**src/rtl/lif_pkg.sv**
```systemverilog
// Shared constants and helpers for the leaky integrate-and-fire neuron chain.
//   DEF_*     : default parameter values for the chain and its cells
//   sat_add   : unsigned add clipped to the all-ones value of a w-bit result
package lif_pkg;

    localparam int unsigned DEF_NUM_NEURONS = 3;
    localparam int unsigned DEF_W           = 8;
    localparam int unsigned DEF_LEAK_SHIFT  = 1;
    localparam int unsigned DEF_REFRAC      = 2;
    localparam int unsigned DEF_CW          = 8;

    // Widest result sat_add supports; callers narrow the return value to w bits.
    localparam int unsigned SAT_MAX_W = 32;

    // a + b without wrap: anything above 2^w-1 is clipped to 2^w-1.
    function automatic logic [SAT_MAX_W-1:0] sat_add(
        input logic [SAT_MAX_W-1:0] a,
        input logic [SAT_MAX_W-1:0] b,
        input int unsigned          w
    );
        logic [SAT_MAX_W:0] sum;
        logic [SAT_MAX_W:0] lim;
        sum = {1'b0, a} + {1'b0, b};
        lim = ((SAT_MAX_W+1)'(1) << w) - (SAT_MAX_W+1)'(1);
        return (sum > lim) ? lim[SAT_MAX_W-1:0] : sum[SAT_MAX_W-1:0];
    endfunction

endpackage

```
**src/rtl/lif_chain_net_cell.sv**
```systemverilog
// One leaky integrate-and-fire neuron: membrane state, refractory counter, spike flag.
//   clk, reset   : clock, synchronous active-high reset
//   i_en         : step enable, 0 holds every register
//   i_threshold  : firing threshold
//   i_cur        : input current for this step (W+1 bits, already weighted)
//   o_state      : registered membrane state
//   o_spike      : registered spike flag
//   o_fire_c     : combinational, this edge will set the spike flag
module lif_cell
    import lif_pkg::*;
#(
    parameter int unsigned W          = DEF_W,
    parameter int unsigned LEAK_SHIFT = DEF_LEAK_SHIFT,
    parameter int unsigned REFRAC     = DEF_REFRAC
) (
    input  logic         clk,
    input  logic         reset,
    input  logic         i_en,
    input  logic [W-1:0] i_threshold,
    input  logic [W:0]   i_cur,
    output logic [W-1:0] o_state,
    output logic         o_spike,
    output logic         o_fire_c
);

    localparam int unsigned RW = (REFRAC > 0) ? $clog2(REFRAC + 1) : 1;

    logic [RW-1:0] r_refrac;
    logic [W-1:0]  r_state;
    logic          r_spike;

    logic [W-1:0]  w_leak;
    logic [W-1:0]  w_decayed;
    logic [W-1:0]  w_integrated;
    logic          w_refractory;
    logic          w_over;

    // Leak never exceeds the state, so the subtraction cannot underflow.
    assign w_leak       = r_state >> LEAK_SHIFT;
    assign w_decayed    = r_state - w_leak;
    assign w_integrated = W'(sat_add(SAT_MAX_W'(w_decayed), SAT_MAX_W'(i_cur), W));
    assign w_refractory = (r_refrac != '0);
    assign w_over       = (r_state >= i_threshold);
    assign o_fire_c     = i_en && !w_refractory && w_over;

    // Neuron update: refractory hold, then fire, then leak-and-integrate.
    always_ff @(posedge clk) begin
        if (reset) begin
            r_state  <= '0;
            r_spike  <= 1'b0;
            r_refrac <= '0;
        end else if (i_en) begin
            if (w_refractory) begin
                r_state  <= '0;
                r_spike  <= 1'b0;
                r_refrac <= r_refrac - RW'(1);
            end else if (w_over) begin
                r_state  <= '0;
                r_spike  <= 1'b1;
                r_refrac <= RW'(REFRAC);
            end else begin
                r_state  <= w_integrated;
                r_spike  <= 1'b0;
            end
        end
    end

    assign o_state = r_state;
    assign o_spike = r_spike;

endmodule

```
**src/rtl/lif_chain_net.sv**
```systemverilog
// Chain of leaky integrate-and-fire neurons with inter-stage synaptic weighting
// and a saturating spike counter on the last neuron.
//   clk, reset   : clock, synchronous active-high reset (clears all state)
//   en           : step enable, 0 holds every neuron register
//   threshold    : shared firing threshold
//   weight       : shared synaptic weight from neuron i-1 to neuron i
//   ext_current  : per-neuron external current, neuron i at [i*W +: W]
//   cnt_clr      : clear spike counter (honoured regardless of en)
//   state_out    : membrane states, same packing as ext_current
//   spike        : registered spike flags
//   spike_count  : saturating count of last-neuron spikes
module lif_chain_net
    import lif_pkg::*;
#(
    parameter int unsigned NUM_NEURONS = DEF_NUM_NEURONS,
    parameter int unsigned W           = DEF_W,
    parameter int unsigned LEAK_SHIFT  = DEF_LEAK_SHIFT,
    parameter int unsigned REFRAC      = DEF_REFRAC,
    parameter int unsigned CW          = DEF_CW
) (
    input  logic                     clk,
    input  logic                     reset,
    input  logic                     en,
    input  logic [W-1:0]             threshold,
    input  logic [W-1:0]             weight,
    input  logic [NUM_NEURONS*W-1:0] ext_current,
    input  logic                     cnt_clr,
    output logic [NUM_NEURONS*W-1:0] state_out,
    output logic [NUM_NEURONS-1:0]   spike,
    output logic [CW-1:0]            spike_count
);

    localparam logic [CW-1:0] CNT_MAX = '1;

    logic [NUM_NEURONS-1:0] w_fire;
    logic [CW-1:0]          r_spike_count;

    for (genvar g = 0; g < NUM_NEURONS; g++) begin : g_cell
        logic [W:0] w_cur;

        // Upstream spike is the registered flag, giving one step of synaptic delay.
        if (g == 0) begin : g_first
            assign w_cur = {1'b0, ext_current[0 +: W]};
        end else begin : g_rest
            assign w_cur = {1'b0, ext_current[g*W +: W]} + (spike[g-1] ? {1'b0, weight} : '0);
        end

        lif_cell #(
            .W          (W),
            .LEAK_SHIFT (LEAK_SHIFT),
            .REFRAC     (REFRAC)
        ) u_cell (
            .clk         (clk),
            .reset       (reset),
            .i_en        (en),
            .i_threshold (threshold),
            .i_cur       (w_cur),
            .o_state     (state_out[g*W +: W]),
            .o_spike     (spike[g]),
            .o_fire_c    (w_fire[g])
        );
    end

    // Counts on the same edge the last spike flag rises; clear beats increment.
    always_ff @(posedge clk) begin
        if (reset) begin
            r_spike_count <= '0;
        end else if (cnt_clr) begin
            r_spike_count <= '0;
        end else if (w_fire[NUM_NEURONS-1] && (r_spike_count != CNT_MAX)) begin
            r_spike_count <= r_spike_count + CW'(1);
        end
    end

    assign spike_count = r_spike_count;

endmodule

```
**config.mk**
```make
export PLATFORM = asap7
export DESIGN_NAME = lif_chain_net
export DESIGN_NICKNAME = d
export VERILOG_FILES = /design/src/rtl/lif_pkg.sv /design/src/rtl/lif_chain_net_cell.sv /design/src/rtl/lif_chain_net.sv
export SDC_FILE = /design/constraint.sdc
export NUM_CORES = 1
export LEC_CHECK = 0
export BUFFER_PORTS_ARGS = -buffer_cell BUFx2_ASAP7_75t_R
export CAP_MARGIN = 20
export CELL_PAD_IN_SITES_DETAIL_PLACEMENT = 0
export CELL_PAD_IN_SITES_GLOBAL_PLACEMENT = 1
export CORE_MARGIN = 1
export CORE_UTILIZATION = 25
export CORNER = TC
export CTS_BUF_LIST = BUFx4_ASAP7_75t_R
export CTS_CLUSTER_DIAMETER = 50
export CTS_CLUSTER_SIZE = 16
export DETAILED_ROUTE_END_ITERATION = 12
export GPL_TIMING_DRIVEN = 1
export HOLD_SLACK_MARGIN = 12.0
export PLACE_DENSITY = 0.57
export SLEW_MARGIN = 10
export SYNTH_ARGS = -nofsm -noshare
export SYNTH_HDL_FRONTEND = slang
export SYNTH_SLANG_ARGS = --single-unit
```
**constraint.sdc**
```tcl
# times in ps, capacitances in fF
create_clock -name clk -period 950 [get_ports clk]
set_input_delay 47.5 -clock clk [delete_from_list [all_inputs] [get_ports clk]]
set_output_delay 47.5 -clock clk [all_outputs]
set_load 3 [all_outputs]
```
==> impl_summary.md, run 1 <==
Timing
Setup repair after global routing left no endpoint under its margin. The share of the cycle needed by the critical path after routing is around 52%. The total setup violations reported at the end of the flow is 0. The max-slew headroom at the worst pin is between 40% and 50%. The number of hold violations in the final report is 0. Derived from the worst setup path, the maximum achievable clock frequency is between 2 and 2.5 GHz. For the pin with the worst max-slew slack, the measured transition is between 150 and 200 ps. Hold timing on the final database bottoms out at a slack of ~35 ps.

The number of pins exceeding their max-slew limit in the final report is 0. On the final layout, the worst clock skew is around 3.6 ps. The final critical delay including setup and external delays is between 400 and 500 ps.

For the final routed database, the setup TNS stands at 0 ps.

Clock tree
TritonCTS built the clock tree. The tree is rooted in a BUFx4_ASAP7_75t_R. The later pin in the worst-skew pair is clocked with a latency of roughly 57 ps. The number of clock sinks seen by CTS is roughly 40. After clock tree synthesis, the clock-pin slew on the worst setup and hold paths is around 26 ps. In this run the post-CTS setup repair buffer count came out at 0. The CTS buffer count is 5. The post-cts repair resize count is 0.

The H-tree depth is 2. After clock tree synthesis, the flow added hold-fix buffers numbering 0. No sink is reached through more buffers than the 2 on the longest clock path.

Global routing
For this run, global-route usage on M3 was measured as a little over a tenth. The pin count of the biggest net entering global routing is 38. In the global route stage, overall resource usage came out at 5.425%. The layer flagged by global routing as most heavily used is M2. Global routing used under 10% of the available M4 tracks. The first global-routing pass estimated approximately 1900 µm of wire.

The via count of the first global-routing pass came to 3865. The total overflow left after global routing is 0. In the global route stage, M2 resource usage came out at 12.35%.

Final layout
The number of antenna repair diodes is 0. The final-stage net count is 575. The area of combinational cells with multiple inputs is 36.17 µm².

The sequential cells in the finished layout cover a total of between 10 and 15 µm². The post-layout instance count excluding filler cells is around 610. The post-route netlist has between 40 and 50% of its cells at a drive strength greater than 1. After filler insertion, the fill cell instance count of the layout stands at 1011.

From synthesis to final layout, the design area changed by 16.01%. Once layout is complete, the utilization of the core stands at roughly 29%.

Hold path
The class of the worst hold path is input pin to register.

Place
After detailed placement, the design holds a cell count of approximately 610. The final weighted congestion of routability-driven global placement is 0.5339. The half-perimeter wire length after detailed placement is between 900 and 1000 µm.

The count of buffers added on input and output ports is between 70 and 80.

Power
The clock group share of total power is a little under an eighth. The sequential share of power is a little under a third. In this run the power density over the cells is approximately 4000 nW/µm². The static leakage power is roughly 52 nW. The design internal power is between 0.1 and 0.15 mW. Across the VDD grid, the largest voltage drop is between 0.6 and 0.7 mV.

In this run the power spent charging and discharging nets is between 0.09 and 0.1 mW. The combinational cell fraction of total power is 56.9%. The fraction of power spent switching nets is about 39%.

Detailed routing
In the detailed route, the total length drawn on M4 is 74 µm. Once detail routing completed, the nets flagged for antenna violations numbered 0. After detailed routing, the average wire length per cell comes to about 1.9 µm. For this block, the routed nets add up to around 1200 µm of wire. The total M3 wirelength after detailed routing is 558 µm. After detailed routing, the wire length on M2 is between 400 and 500 µm. The DRC violations left is 0. The number of vias per cell is 6.166. The first routing iteration left 84 violations. The total number of vias is around 3800. The first detailed-routing pass ran for 4 iterations.

Floorplan
The floorplan step set the die height to between 15 and 20 µm. The initial standard-cell utilization of the core is approximately 25%. The standard-cell row count is 53. The overall die width is between 15 and 20 µm. 79 I/O pins were placed. The placeable core region is between 200 and 250 µm². The area enclosed by the die boundary is 272.2 µm².

Worst setup path
The register-to-register setup slack is between 400 and 500 ps. The critical path launch point is g_cell[1].u_cell.o_state[1]$_SDFFE_PP0P_. The endpoint kind of the worst setup timing path is a register. For the worst setup path, the data required time is 995 ps. The worst reg2reg path endpoint is g_cell[1].u_cell.o_state[4]$_SDFFE_PP0P_. The category of the worst setup path launch point is a register. The worst reg2reg path startpoint is g_cell[1].u_cell.o_state[1]$_SDFFE_PP0P_.

At the worst endpoint, the arrival time is around 540 ps. Following the worst setup path forward leads to its endpoint at g_cell[1].u_cell.o_state[4]$_SDFFE_PP0P_. Of all nets on the critical path, the largest fanout is 7.

For the worst flop-to-flop path, the logic depth is 13. The class of the most critical setup path is register to register.

Yosys
The netlist uses 34 different library cells. The leading area contributor after synthesis is DFFHQNx1_ASAP7_75t_R. Yosys instantiated no cell more often than INVx1_ASAP7_75t_R. Counting every instance in the synthesized netlist gives 436. For this run, the number of Yosys warnings is 1. The number of nets in the synthesized netlist is 504. For this run, the leading register cell type out of synthesis is DFFHQNx1_ASAP7_75t_R. The share of Yosys cell area claimed by the top area cell type is a little under a quarter. A synthesized cell averages around 0.12 µm². Of all flip-flops after synthesis, the portion carrying an async set or reset was 0%. The sequential fraction of the synthesis area is between 20% and 30%. Sorting the synthesized cells by how often they occur yields INVx1_ASAP7_75t_R, DFFHQNx1_ASAP7_75t_R, AND2x2_ASAP7_75t_R. After synthesis the cells add up to roughly 53 µm².

Ranked by total cell area, the synthesized netlist is headed by DFFHQNx1_ASAP7_75t_R, XNOR2x2_ASAP7_75t_R, FAx1_ASAP7_75t_R. The number of storage elements in the synthesis netlist is 41.

Run status
The flow ran to the end, and the final reports show no timing, DRC or antenna violations.

Job
The number of maximum-capacitance violations is 0.
worst max-delay path, stage by stage (launching register included):
cell and delay [ps]:
DFFHQNx1_ASAP7_75t_R 72, OR3x1_ASAP7_75t_R 47, AND2x2_ASAP7_75t_R 29, FAx1_ASAP7_75t_R 57, OR2x2_ASAP7_75t_R 36, FAx1_ASAP7_75t_R 36, OR2x2_ASAP7_75t_R 31, AO221x1_ASAP7_75t_R 28
OA211x2_ASAP7_75t_R 30, OAI22x1_ASAP7_75t_R 14, MAJx2_ASAP7_75t_R 33, AND2x2_ASAP7_75t_R 27, AO21x1_ASAP7_75t_R 27, AOI21x1_ASAP7_75t_R 12
per-stage QoR:
step	setup WS (ps)	power, mW	instance area, µm²
5_1_grt	437.8	0.2539	60.97
6_report	456.2	0.2438	60.97
2_1_floorplan	474.3	0.1970	52.56
3_3_place_gp	465.6	0.2192	60.32
4_1_cts	451.8	0.2460	60.97
3_5_place_dp	456.8	0.2198	60.32
worst min path at each step:
| stage | endpoint | from | slack (ps) | cells after the start |
|---|---|---|---|---|
| finish | g_cell[0].u_cell.o_state[0]$_SDFFE_PP0P_ | ext_current[0] | 35 | 4 |
| global route | g_cell[0].u_cell.o_state[0]$_SDFFE_PP0P_ | ext_current[0] | 35 | 4 |
| CTS | g_cell[0].u_cell.o_state[0]$_SDFFE_PP0P_ | ext_current[0] | 34 | 4 |
| detailed placement | g_cell[0].u_cell.o_spike$_SDFFE_PP0P_ | g_cell[0].u_cell.o_spike$_SDFFE_PP0P_ | 69 | 2 |
| global placement | g_cell[0].u_cell.o_spike$_SDFFE_PP0P_ | g_cell[0].u_cell.o_spike$_SDFFE_PP0P_ | 68 | 2 |
| floorplan | g_cell[0].u_cell.o_spike$_SDFFE_PP0P_ | g_cell[0].u_cell.o_spike$_SDFFE_PP0P_ | 66 | 2 |
layer usage:
layer / up-vias / share of wire (%)
M4: 51 / 6.3
M1: 1519 / -
M6: 0 / 0
M7: - / 0
M3: 143 / 47
M5: 0 / 4.0
M2: 2067 / 42
cell families after synthesis:
group           after synthesis  share of synthesized area [%]
buf+inv                      92                          8.433
flops                        41                          22.75
fa+ha+maj                    37                          12.57
xor+xnor                     40                          12.21
compound gates               95                          21.72
simple gates                131                          22.33
placed cells by master (no fill, tap or decap):
cell type | netlist | routed
AND2x4_ASAP7_75t_R | 2 | 2
AO32x1_ASAP7_75t_R | 4 | 4
AND3x1_ASAP7_75t_R | 10 | 10
OR4x1_ASAP7_75t_R | 2 | 2
BUFx4_ASAP7_75t_R | 0 | 5
AND2x2_ASAP7_75t_R | 36 | 36
AOI211x1_ASAP7_75t_R | 1 | 1
OA211x2_ASAP7_75t_R | 4 | 4
AND4x1_ASAP7_75t_R | 3 | 3
MAJx2_ASAP7_75t_R | 13 | 13
FAx1_ASAP7_75t_R | 24 | 24
OR5x1_ASAP7_75t_R | 1 | 1
OR3x1_ASAP7_75t_R | 13 | 13
OA222x2_ASAP7_75t_R | 1 | 1
AO21x1_ASAP7_75t_R | 24 | 24
BUFx2_ASAP7_75t_R | 14 | 78
DFFHQNx1_ASAP7_75t_R | 41 | 41
INVx2_ASAP7_75t_R | 0 | 1
AOI221x1_ASAP7_75t_R | 3 | 3
AO22x1_ASAP7_75t_R | 7 | 7
OAI22x1_ASAP7_75t_R | 2 | 2
OR2x2_ASAP7_75t_R | 30 | 30
INVx4_ASAP7_75t_R | 0 | 1
NAND2x1_ASAP7_75t_R | 19 | 19
OA22x2_ASAP7_75t_R | 7 | 7
AND5x1_ASAP7_75t_R | 1 | 1
OA21x2_ASAP7_75t_R | 8 | 8
OAI21x1_ASAP7_75t_R | 6 | 6
NOR2x1_ASAP7_75t_R | 13 | 13
AO221x1_ASAP7_75t_R | 3 | 3
AO33x2_ASAP7_75t_R | 1 | 1
XOR2x2_ASAP7_75t_R | 9 | 9
OR4x2_ASAP7_75t_R | 1 | 1
AOI21x1_ASAP7_75t_R | 19 | 19
AO222x2_ASAP7_75t_R | 5 | 5
XNOR2x2_ASAP7_75t_R | 31 | 31
INVx1_ASAP7_75t_R | 78 | 78
layout make-up:
class | count | share of cell area (%)
clock buffer | 5 | 0.8369
timing repair buffer | 78 | 9.326
clock inverter | 2 | 0.2391
tap | 106 | 5.069
inverter | 78 | 5.595
sequential | 41 | 19.61
multi-input combinational | 303 | 59.33
flip-flops by register name, summed over array words and instances, names as in the netlist:
name	flops
g_cell.u_cell.o_spike	3
g_cell.u_cell.r_refrac	6
g_cell.u_cell.o_state	24
spike_count	8
power groups by stage:
stage | combinational [mW] | sequential, mW | clock [mW]
2_1_floorplan | 0.121 | 0.0757 | 0
3_3_place_gp | 0.139 | 0.0798 | 0
3_5_place_dp | 0.140 | 0.0799 | 0
4_1_cts | 0.140 | 0.0777 | 0.0280
5_1_grt | 0.146 | 0.0786 | 0.0294
6_report | 0.139 | 0.0773 | 0.0277
(Power assumes the default switching activity.)
==> run 2, diff against run 1 <==
--- a/config.mk
+++ b/config.mk
@@ -5,6 +5,7 @@
 export SDC_FILE = /design/constraint.sdc
 export NUM_CORES = 1
 export LEC_CHECK = 0
+export ABC_AREA = 1
 export BUFFER_PORTS_ARGS = -buffer_cell BUFx2_ASAP7_75t_R
 export CAP_MARGIN = 20
 export CELL_PAD_IN_SITES_DETAIL_PLACEMENT = 0
@@ -18,7 +19,7 @@
 export DETAILED_ROUTE_END_ITERATION = 12
 export GPL_TIMING_DRIVEN = 1
 export HOLD_SLACK_MARGIN = 12.0
-export PLACE_DENSITY = 0.57
+export PLACE_DENSITY = 0.58
 export SLEW_MARGIN = 10
 export SYNTH_ARGS = -nofsm -noshare
 export SYNTH_HDL_FRONTEND = slang
==> constraint.sdc (replaced) <==
# times in ps, capacitances in fF
create_clock -name clk -period 440 [get_ports clk]
set_input_delay 22 -clock clk [delete_from_list [all_inputs] [get_ports clk]]
set_output_delay 22 -clock clk [all_outputs]
set_load 3 [all_outputs]
==> run 2 against run 1 <==
The flow now finishes with violations (setup timing); core utilization rose by 1.6 points; cell count rose by 33%; via count rose by 33%; first-iteration DRC count fell by 60%; final area rose by 30%; sequential share of layout area fell by 4.6 points; sequential power rose to 2.6 times the previous value; critical path type unchanged; largest cell class unchanged; highest routed layer unchanged.
==> impl_summary.md, run 2 <==
Run status
The flow ran to the end, but the final reports show violations. The checks that failed: setup timing.

Floorplan
Once the floorplan was initialized, standard cells occupied 25.40% of the core. The die is between 15 and 20 µm tall. The die is around 18 µm wide. The placeable core region is around 260 µm². The die covers about 330 µm². The standard-cell row count is between 50 and 60. The number of top-level pins is 79.

Detailed routing
In this run, the number of DRC markers left after iteration 0 of detailed routing was 34. The number of vias per cell is around 6.2. The total M3 wirelength after detailed routing is 750 µm. The DRC violations left is 0. Wires add up to between 1500 and 2000 µm. The total number of vias is around 5000. The routed design uses ~90 µm of M4 wire. The final antenna-violating net count is 0. Dividing the detail-routed wire length by the instance count gives roughly 1.9 µm. The number of detailed-routing iterations run before antenna repair is 3.

The length of routed wiring on M2 is between 600 and 700 µm.

Yosys
The number of nets handed over by synthesis was 632. In this run, distinct cell masters in the synthesized netlist total 35. After synthesis, the cell types taking the most area are DFFHQNx1_ASAP7_75t_R, NAND2x1_ASAP7_75t_R, AOI21x1_ASAP7_75t_R. In the synthesized netlist, the cells that appear most often are INVx1_ASAP7_75t_R, NAND2x1_ASAP7_75t_R, AOI21x1_ASAP7_75t_R. The synthesized design contains between 40 and 50 register bits. The prevailing post-synth register cell is DFFHQNx1_ASAP7_75t_R. The share of synthesized area in the top cell type comes to a little under a fifth. Summing the sequential cell areas from Yosys gives a little under a fifth of the chip area. The Yosys warning count is 1.

Of all flip-flops after synthesis, the portion carrying an async set or reset was 0%. Synthesis produced ~560 cells. Among all cell types in the netlist, the one instantiated most often is INVx1_ASAP7_75t_R. The post-synthesis cell area is about 65 µm². Summed over all instances, the cell type with the most area after synthesis is DFFHQNx1_ASAP7_75t_R. The synthesized area divided by synthesized cell count is roughly 0.12 µm².

Final layout
Of the cells placed in the final design, the portion with a size suffix greater than 1 is between 30% and 40%. Leaving out fill and tap cells, the most frequent cell in the layout is INVx1_ASAP7_75t_R. Compared with the post-synthesis result, the final layout area differs by 22.40%. The library cells used most frequently in the layout, excluding fill and tap cells, are INVx1_ASAP7_75t_R, NAND2x1_ASAP7_75t_R, BUFx2_ASAP7_75t_R. At the end of the flow, the number of nets in the layout was between 700 and 800.

The register with the most flip-flops in the layout has 24 of them. The number of antenna repair diodes is 0. Fill cells in the final layout number around 1300. After routing the design area is 79.42 µm².

Power
For this design the ratio of total power to cell area is between 15000 and 20000 nW/µm². The overall power after layout is roughly 1.3 mW. The maximum vdd drop is about 5.1 mV. The static leakage power is approximately 67 nW.

Clock tree
Clock-pin slew was measured on the worst setup and hold paths at between 20 and 30 ps. TritonCTS built the clock tree. Buffers inserted during clock tree synthesis total 5. The maximum clock insertion buffer count is 2.

The tree is rooted in a BUFx4_ASAP7_75t_R. The number of clock sinks seen by CTS is 41. CTS built an H-tree with a depth of 2. At the later pin of the worst-skew pair, clock insertion delay measures roughly 60 ps.

Hold path
The destination of the worst hold path is g_cell[0].u_cell.o_state[1]$_SDFFE_PP0P_. The launch point of the worst hold path is ext_current[1]. The number of cells traversed by the worst hold path is 5. The min-delay analysis places its worst path in the category input pin to register.

Timing
Setup repair after global routing could not meet its margin everywhere. The worst path setup slack after routing is -29.77 ps. The summed negative setup slack over all endpoints is -175.4 ps. Measured against its own limit, the worst slew margin works out to a little over a third.

Setup violations remaining at the end of the flow were counted as 8. The peak clock frequency supported by timing is about 2.1 GHz. After layout, the minimum clock period comes to ~470 ps. The worst hold slack is roughly 14 ps.

The share of the cycle needed by the critical path after routing is 106.8%. The number of pins exceeding their max-slew limit in the final report is 0. The number of hold violations in the final report is 0. On the final layout, the worst clock skew is ~4.3 ps. At the pin with the least slew margin, the transition time is 204.2 ps.

Worst setup path
The cell with the most instances on the worst path is NAND2x1_ASAP7_75t_R. The worst register-to-register path ends at g_cell[2].u_cell.o_state[1]$_SDFFE_PP0P_. The critical path required time is a little under 500 ps.

STA classifies the critical path endpoint as a register. The slowest stage of the critical path belongs to the cell DFFHQNx1_ASAP7_75t_R. The signal on the critical path passes through INVx2, AND3x2, AO21x1, AO21x1, FAx1, NAND2x1, FAx1, INVx1, OAI21x1, AOI21x1, NOR2x1, OAI22x1, INVx1, OA21x2, NOR2x2, NAND2x1, NAND2x1, AOI21x1.

STA classifies the critical path startpoint as a register. The stage delay of the slowest cell on the critical path is 68 ps. The worst setup path is of the register to register kind. The worst register-to-register path has a setup slack of -30 ps. The number of cells on the worst reg-to-reg path is 18. The highest net fanout along the worst path is 5. The worst reg2reg path startpoint is g_cell[2].u_cell.o_state[2]$_SDFFE_PP0P_. Data arrives at the worst endpoint at 516 ps.

Global routing
The layer carrying the most global-route usage is M2. Global routing consumed, on the M4 layer, between 1.5 and 2% of the routing resources. The wire length of the first global-routing pass is between 2000 and 2500 µm. The residual overflow from global routing is 0. Global routing used around an eighth of the available M3 tracks. The M2 track demand over resource in global routing is around 14%. The total global-route track usage is roughly 5.8%. The via count of the first global-routing pass came to just over 5000. Entering global routing, the biggest net connects 31 pins.

Place
During placement, the flow inserted port buffers numbering 78. The final weighted congestion of routability-driven global placement is roughly 0.57. The half-perimeter wire length after detailed placement is 1318 µm.

After detailed placement, the total cell area comes to around 77 µm².

Job
Max-cap violations in this run came to 0.
run 2: cell types whose count changed after synthesis, moves of 19 or more:
cell	before	now
AND2x2_ASAP7_75t_R	36	16
NOR2x1_ASAP7_75t_R	13	40
OR2x2_ASAP7_75t_R	30	4
OAI21x1_ASAP7_75t_R	6	44
XOR2x2_ASAP7_75t_R	9	28
AOI21x1_ASAP7_75t_R	19	53
INVx1_ASAP7_75t_R	78	98
NAND2x1_ASAP7_75t_R	19	84
XNOR2x2_ASAP7_75t_R	31	7
run 2: worst max-delay path by stage:
stage                                               end                                startpoint  slack, ps
2_1_floorplan  g_cell[2].u_cell.o_state[0]$_SDFFE_PP0P_  g_cell[2].u_cell.o_state[1]$_SDFFE_PP0P_        -51
3_3_place_gp   g_cell[2].u_cell.o_state[0]$_SDFFE_PP0P_  g_cell[2].u_cell.o_state[2]$_SDFFE_PP0P_        -25
3_5_place_dp   g_cell[2].u_cell.o_state[0]$_SDFFE_PP0P_  g_cell[2].u_cell.o_state[2]$_SDFFE_PP0P_        -33
4_1_cts        g_cell[2].u_cell.o_state[1]$_SDFFE_PP0P_  g_cell[2].u_cell.o_state[2]$_SDFFE_PP0P_        -28
5_1_grt        g_cell[2].u_cell.o_state[6]$_SDFFE_PP0P_  g_cell[2].u_cell.o_state[2]$_SDFFE_PP0P_        -48
6_report       g_cell[2].u_cell.o_state[1]$_SDFFE_PP0P_  g_cell[2].u_cell.o_state[2]$_SDFFE_PP0P_        -30
run 2: report_power, final:
part	switching [mW]	total (mW)	internal (mW)
clock network	0.0429	0.0671	0.0242
logic	0.571	1.07	0.500
registers	0.0367	0.200	0.164
total	0.651	1.34	0.688
run 2: final cells by class:
type                       instances  area, µm²  area share, %
timing repair buffer             146      11.61          14.61
sequential                        41      11.96          15.05
clock inverter                     3     0.2624         0.3305
tap                              118      3.441          4.333
inverter                         106      4.928          6.205
multi-input combinational        398      46.71          58.82
clock buffer                       5     0.5103         0.6426
run 2: per-layer routing:
layer,part of all wire (%),vias to the layer above
M1,-,2007
M2,42,2796
M3,49,172
M4,5.8,54
M5,3.2,0
M6,0,0
M7,0,-
run 2: critical path, delay by kind of cell, from the launching register on:
family / cells / cell delay, ps
adders and majority gates: 2 / 86
DFF: 1 / 68
AOI/OAI and AO/OA: 7 / 132
buffers and inverters: 3 / 47
and+or+nand+nor: 6 / 121
run 2: metrics by stage:
stage	worst slack (ps)	instances	utilization, %
6_report	-29.77	817	31.08
4_1_cts	-27.97	813	30.85
3_5_place_dp	-32.73	796	30.24
3_3_place_gp	-25.40	796	30.24
5_1_grt	-47.93	817	31.08
2_1_floorplan	-51.01	564	-
run 2: what timing repair did:
item                       CTS  global route
setup endpoints to repair   15            16
setup buffers                7             4
pin swaps                   28             8
hold endpoints to repair     9             0
hold buffers                 2             0
gates resized for setup      2             4
run 2: cells by family after synthesis:
kind of cell	after synthesis	share of synthesized area, %
AO/OA/AOI/OAI	156	27.87
buffers and inverters	125	10.07
adder cells (fa/ha/maj)	24	7.551
flip-flops	41	18.43
AND/OR/NAND/NOR	180	26.63
XOR/XNOR	38	9.461
==> run 3, diff against run 2 <==
--- a/config.mk
+++ b/config.mk
@@ -13,7 +13,6 @@
 export CORE_MARGIN = 1
 export CORE_UTILIZATION = 25
 export CORNER = TC
-export CTS_BUF_LIST = BUFx4_ASAP7_75t_R
 export CTS_CLUSTER_DIAMETER = 50
 export CTS_CLUSTER_SIZE = 16
 export DETAILED_ROUTE_END_ITERATION = 12
==> run 3 against run 2 <==
Worst setup slack about the same; via count up 0.22%; critical path type unchanged; clock-buffer cell count grew 1; cell count stayed put; final area grew 0.44%; the flow still finishes with violations (setup timing); critical endpoint unchanged; core utilization increased by 0.14 points.
==> impl_summary.md, run 3 (same netlist as run 2, synthesis figures left out) <==
Timing
The share of the cycle needed by the critical path after routing is 106.8%. After routing, the total negative slack on setup checks comes to -175.6 ps. After layout, the minimum clock period comes to around 470 ps. Based on the critical path, the design can be clocked at up to 2.129 GHz. The number of pins exceeding their max-slew limit in the final report was 0. Once routing completed, OpenROAD measured the worst setup slack at -29.80 ps. The total setup violations reported at the end of the flow is 8. Setup repair after global routing could not meet its margin everywhere. The post-route clock skew is ~3.9 ps. The transition time at the pin with the least slew margin is approximately 210 ps. The max-slew headroom at the worst pin is a little over a third. The number of hold violations in the final report is 0.

Worst setup path
The capture point of the worst path is g_cell[2].u_cell.o_state[1]$_SDFFE_PP0P_. The endpoint kind of the worst setup timing path is a register. The critical path required time is between 400 and 500 ps. The stage delay of the slowest cell on the critical path is 68 ps. The signal on the critical path passes through INVx2, AND3x2, AO21x1, AO21x1, FAx1, NAND2x1, FAx1, INVx1, OAI21x1, AOI21x1, NOR2x1, OAI22x1, INVx1, OA21x2, NOR2x2, NAND2x1, NAND2x1, AOI21x1.

In this run the register-to-register setup slack is -30 ps. The worst setup path is launched from a register. The worst register-to-register path begins at g_cell[2].u_cell.o_state[2]$_SDFFE_PP0P_. The class of the most critical setup path is register to register. Measured in cells, the most critical reg-to-reg path has a length of 18. Data arrives at the worst endpoint at approximately 520 ps. The family of cells with the greatest summed delay on the critical path is compound AO/OA/AOI/OAI gates.

The critical path launch point is g_cell[2].u_cell.o_state[2]$_SDFFE_PP0P_. The cell with the most instances on the worst path is NAND2x1_ASAP7_75t_R. The highest net fanout along the worst path is 5. Counting buffers and inverters, the worst setup path is 18 cells deep. The critical-path cell with the highest stage delay is DFFHQNx1_ASAP7_75t_R. The endpoint identified for the worst register-to-register timing path is g_cell[2].u_cell.o_state[1]$_SDFFE_PP0P_. The buffer and inverter count on the worst path is 3.

Power
The maximum vdd drop is approximately 5.1 mV. Cell internal power was estimated by the tool at just over 0.7 mW. Net switching is between 40 and 50% of the power. Per report_power, the combinational group accounts for 78.8% of the total.

In this run the power spent charging and discharging nets is roughly 0.65 mW. The clock network burns 6.5% of the power. The power per unit of standard cell area is 17050 nW/µm². For this design the static power due to leakage is approximately 68 nW. The sequential share of power is about 15%.

Floorplan
In this run the count of I/O pins placed on the die edge is slightly below 80. The floorplan step defined a core boundary enclosing between 200 and 300 µm². The standard-cell row count is a little under 60. The die covers approximately 330 µm².

The initial utilization of the core area, before any placement, comes to between 20 and 30%. From bottom edge to top edge, the die measures approximately 18 µm. The overall die width is between 15 and 20 µm.

Clock tree
Clock-pin slew was measured on the worst setup and hold paths at 29 ps. The clock net in this run drives a total of 41 sinks. CTS built an H-tree with a depth of 2. Buffers inserted during clock tree synthesis total 5. The maximum clock insertion buffer count is 2.

Clock tree synthesis selected as its root buffer the cell BUFx4_ASAP7_75t_R. The insertion delay to the later sink of the worst-skew pair is 59 ps. The TritonCTS clock tree is done.

Final layout
After routing the design area is around 80 µm². At the end of the flow, the number of nets in the layout was 766. The post-route core utilization is a little under a third. The area overhead of the layout relative to synthesis is 22.94%. In the layout the commonest cells are INVx1_ASAP7_75t_R, NAND2x1_ASAP7_75t_R, BUFx2_ASAP7_75t_R. The most common cell after layout, fill and taps aside is INVx1_ASAP7_75t_R. Of the cells placed in the final design, the portion with a size suffix greater than 1 is a little over a third.

The flip-flop count of the largest register after layout is 24. The final-layout fill cell count is about 1300. The number of antenna repair diodes is 0.

Global routing
Entering global routing, the biggest net connects 31 pins. Global routing finished with a remaining overflow of 0. The first global-routing pass estimated between 2000 and 2500 µm of wire. The total global-route track usage is between 5 and 6%. The via count of the first global-routing pass was about 5100.

Detailed routing
The mean routed wirelength per cell is about 1.9 µm. The number of vias per cell is slightly above 6. The DRC violations left is 0. The initial detailed-routing violation count is 44.

The detailed router placed between 5000 and 6000 vias in this run. The final antenna-violating net count is 0. The aggregate routed wire length is 1546 µm.

The number of detailed-routing iterations run before antenna repair is 3.

Job
The tool flagged a number of max-cap violations equal to 0.

Place
Detailed placement finished with a half-perimeter wire length of between 1000 and 1500 µm. The placed instances occupy a cell area of 77.26 µm². The number of buffers added on ports is 78.

The final weighted congestion of routability-driven global placement is about 0.57.

Hold path
The class of the worst hold path is input pin to register.

Run status
The final reports fail on setup timing. The flow ran to the end, but the final reports show violations.
## run 3: changes by cell type in the layout (fill, tap and decap cells not counted)
cell                change
BUFx24_ASAP7_75t_R      +1
INVx4_ASAP7_75t_R       -1
## run 3: metal layers
metal / up-vias / routed length, µm / global-route usage (%) / share of wire, %
M7: - / 0 / 0 / 0
M1: 2007 / - / - / -
M4: 54 / 88 / 1.638 / 5.7
M3: 178 / 749 / 11.69 / 48
M5: 0 / 50 / 1.083 / 3.2
M2: 2801 / 657 / 13.81 / 42
M6: 0 / 0 / 0 / 0
## run 3: tightest hold or removal path, delay by kind of cell
kind                       cells  cell delay (ps)
adders and majority gates      1               17
buffers and inverters          2               27
AOI/OAI and AO/OA              2               23
## run 3: cell type report
| cell class | instances | area, µm² | area share [%] |
|---|---|---|---|
| timing repair buffer | 146 | 11.61 | 14.55 |
| inverter | 106 | 4.928 | 6.178 |
| multi-input combinational | 398 | 46.71 | 58.56 |
| sequential | 41 | 11.96 | 14.99 |
| clock buffer | 6 | 0.9477 | 1.188 |
| tap | 118 | 3.441 | 4.314 |
| clock inverter | 2 | 0.1750 | 0.2193 |
## run 3: power by group through the flow
stage	combinational, mW	sequential (mW)	clock, mW
5_1_grt	1.13	0.204	0.0935
3_3_place_gp	1.04	0.205	0
3_5_place_dp	1.05	0.205	0
4_1_cts	1.07	0.200	0.0907
2_1_floorplan	0.857	0.198	0
6_report	1.07	0.200	0.0888
## run 3: worst min-delay path by stage
stage,startpoint,depth (start not counted),end
after global placement,spike_count[3]$_SDFFE_PP0P_,3,spike_count[3]$_SDFFE_PP0P_
after global routing,ext_current[16],5,g_cell[2].u_cell.o_state[0]$_SDFFE_PP0P_
after detailed placement,spike_count[3]$_SDFFE_PP0P_,3,spike_count[3]$_SDFFE_PP0P_
final,ext_current[1],5,g_cell[0].u_cell.o_state[1]$_SDFFE_PP0P_
after floorplan,reset,2,g_cell[2].u_cell.o_spike$_SDFFE_PP0P_
after CTS,ext_current[1],5,g_cell[0].u_cell.o_state[1]$_SDFFE_PP0P_
## run 3: timing repair
action | CTS | global route
pin swaps | 28 | 8
resized for setup | 2 | 4
endpoints found under the setup margin | 15 | 16
setup buffers | 7 | 4
endpoints found under the hold margin | 9 | 0
hold buffers | 2 | 0
gates cloned | 0 | 0
## run 3: metrics by stage
stage               power [mW]  cells  hold slack, ps  setup WS [ps]
global route             1.423    817           14.43         -47.93
CTS                      1.362    813           13.37         -27.97
detailed placement       1.253    796           68.68         -32.73
finish                   1.360    817           13.86         -29.80
floorplan                1.055    564           37.96         -51.01
global placement         1.249    796           67.49         -25.40
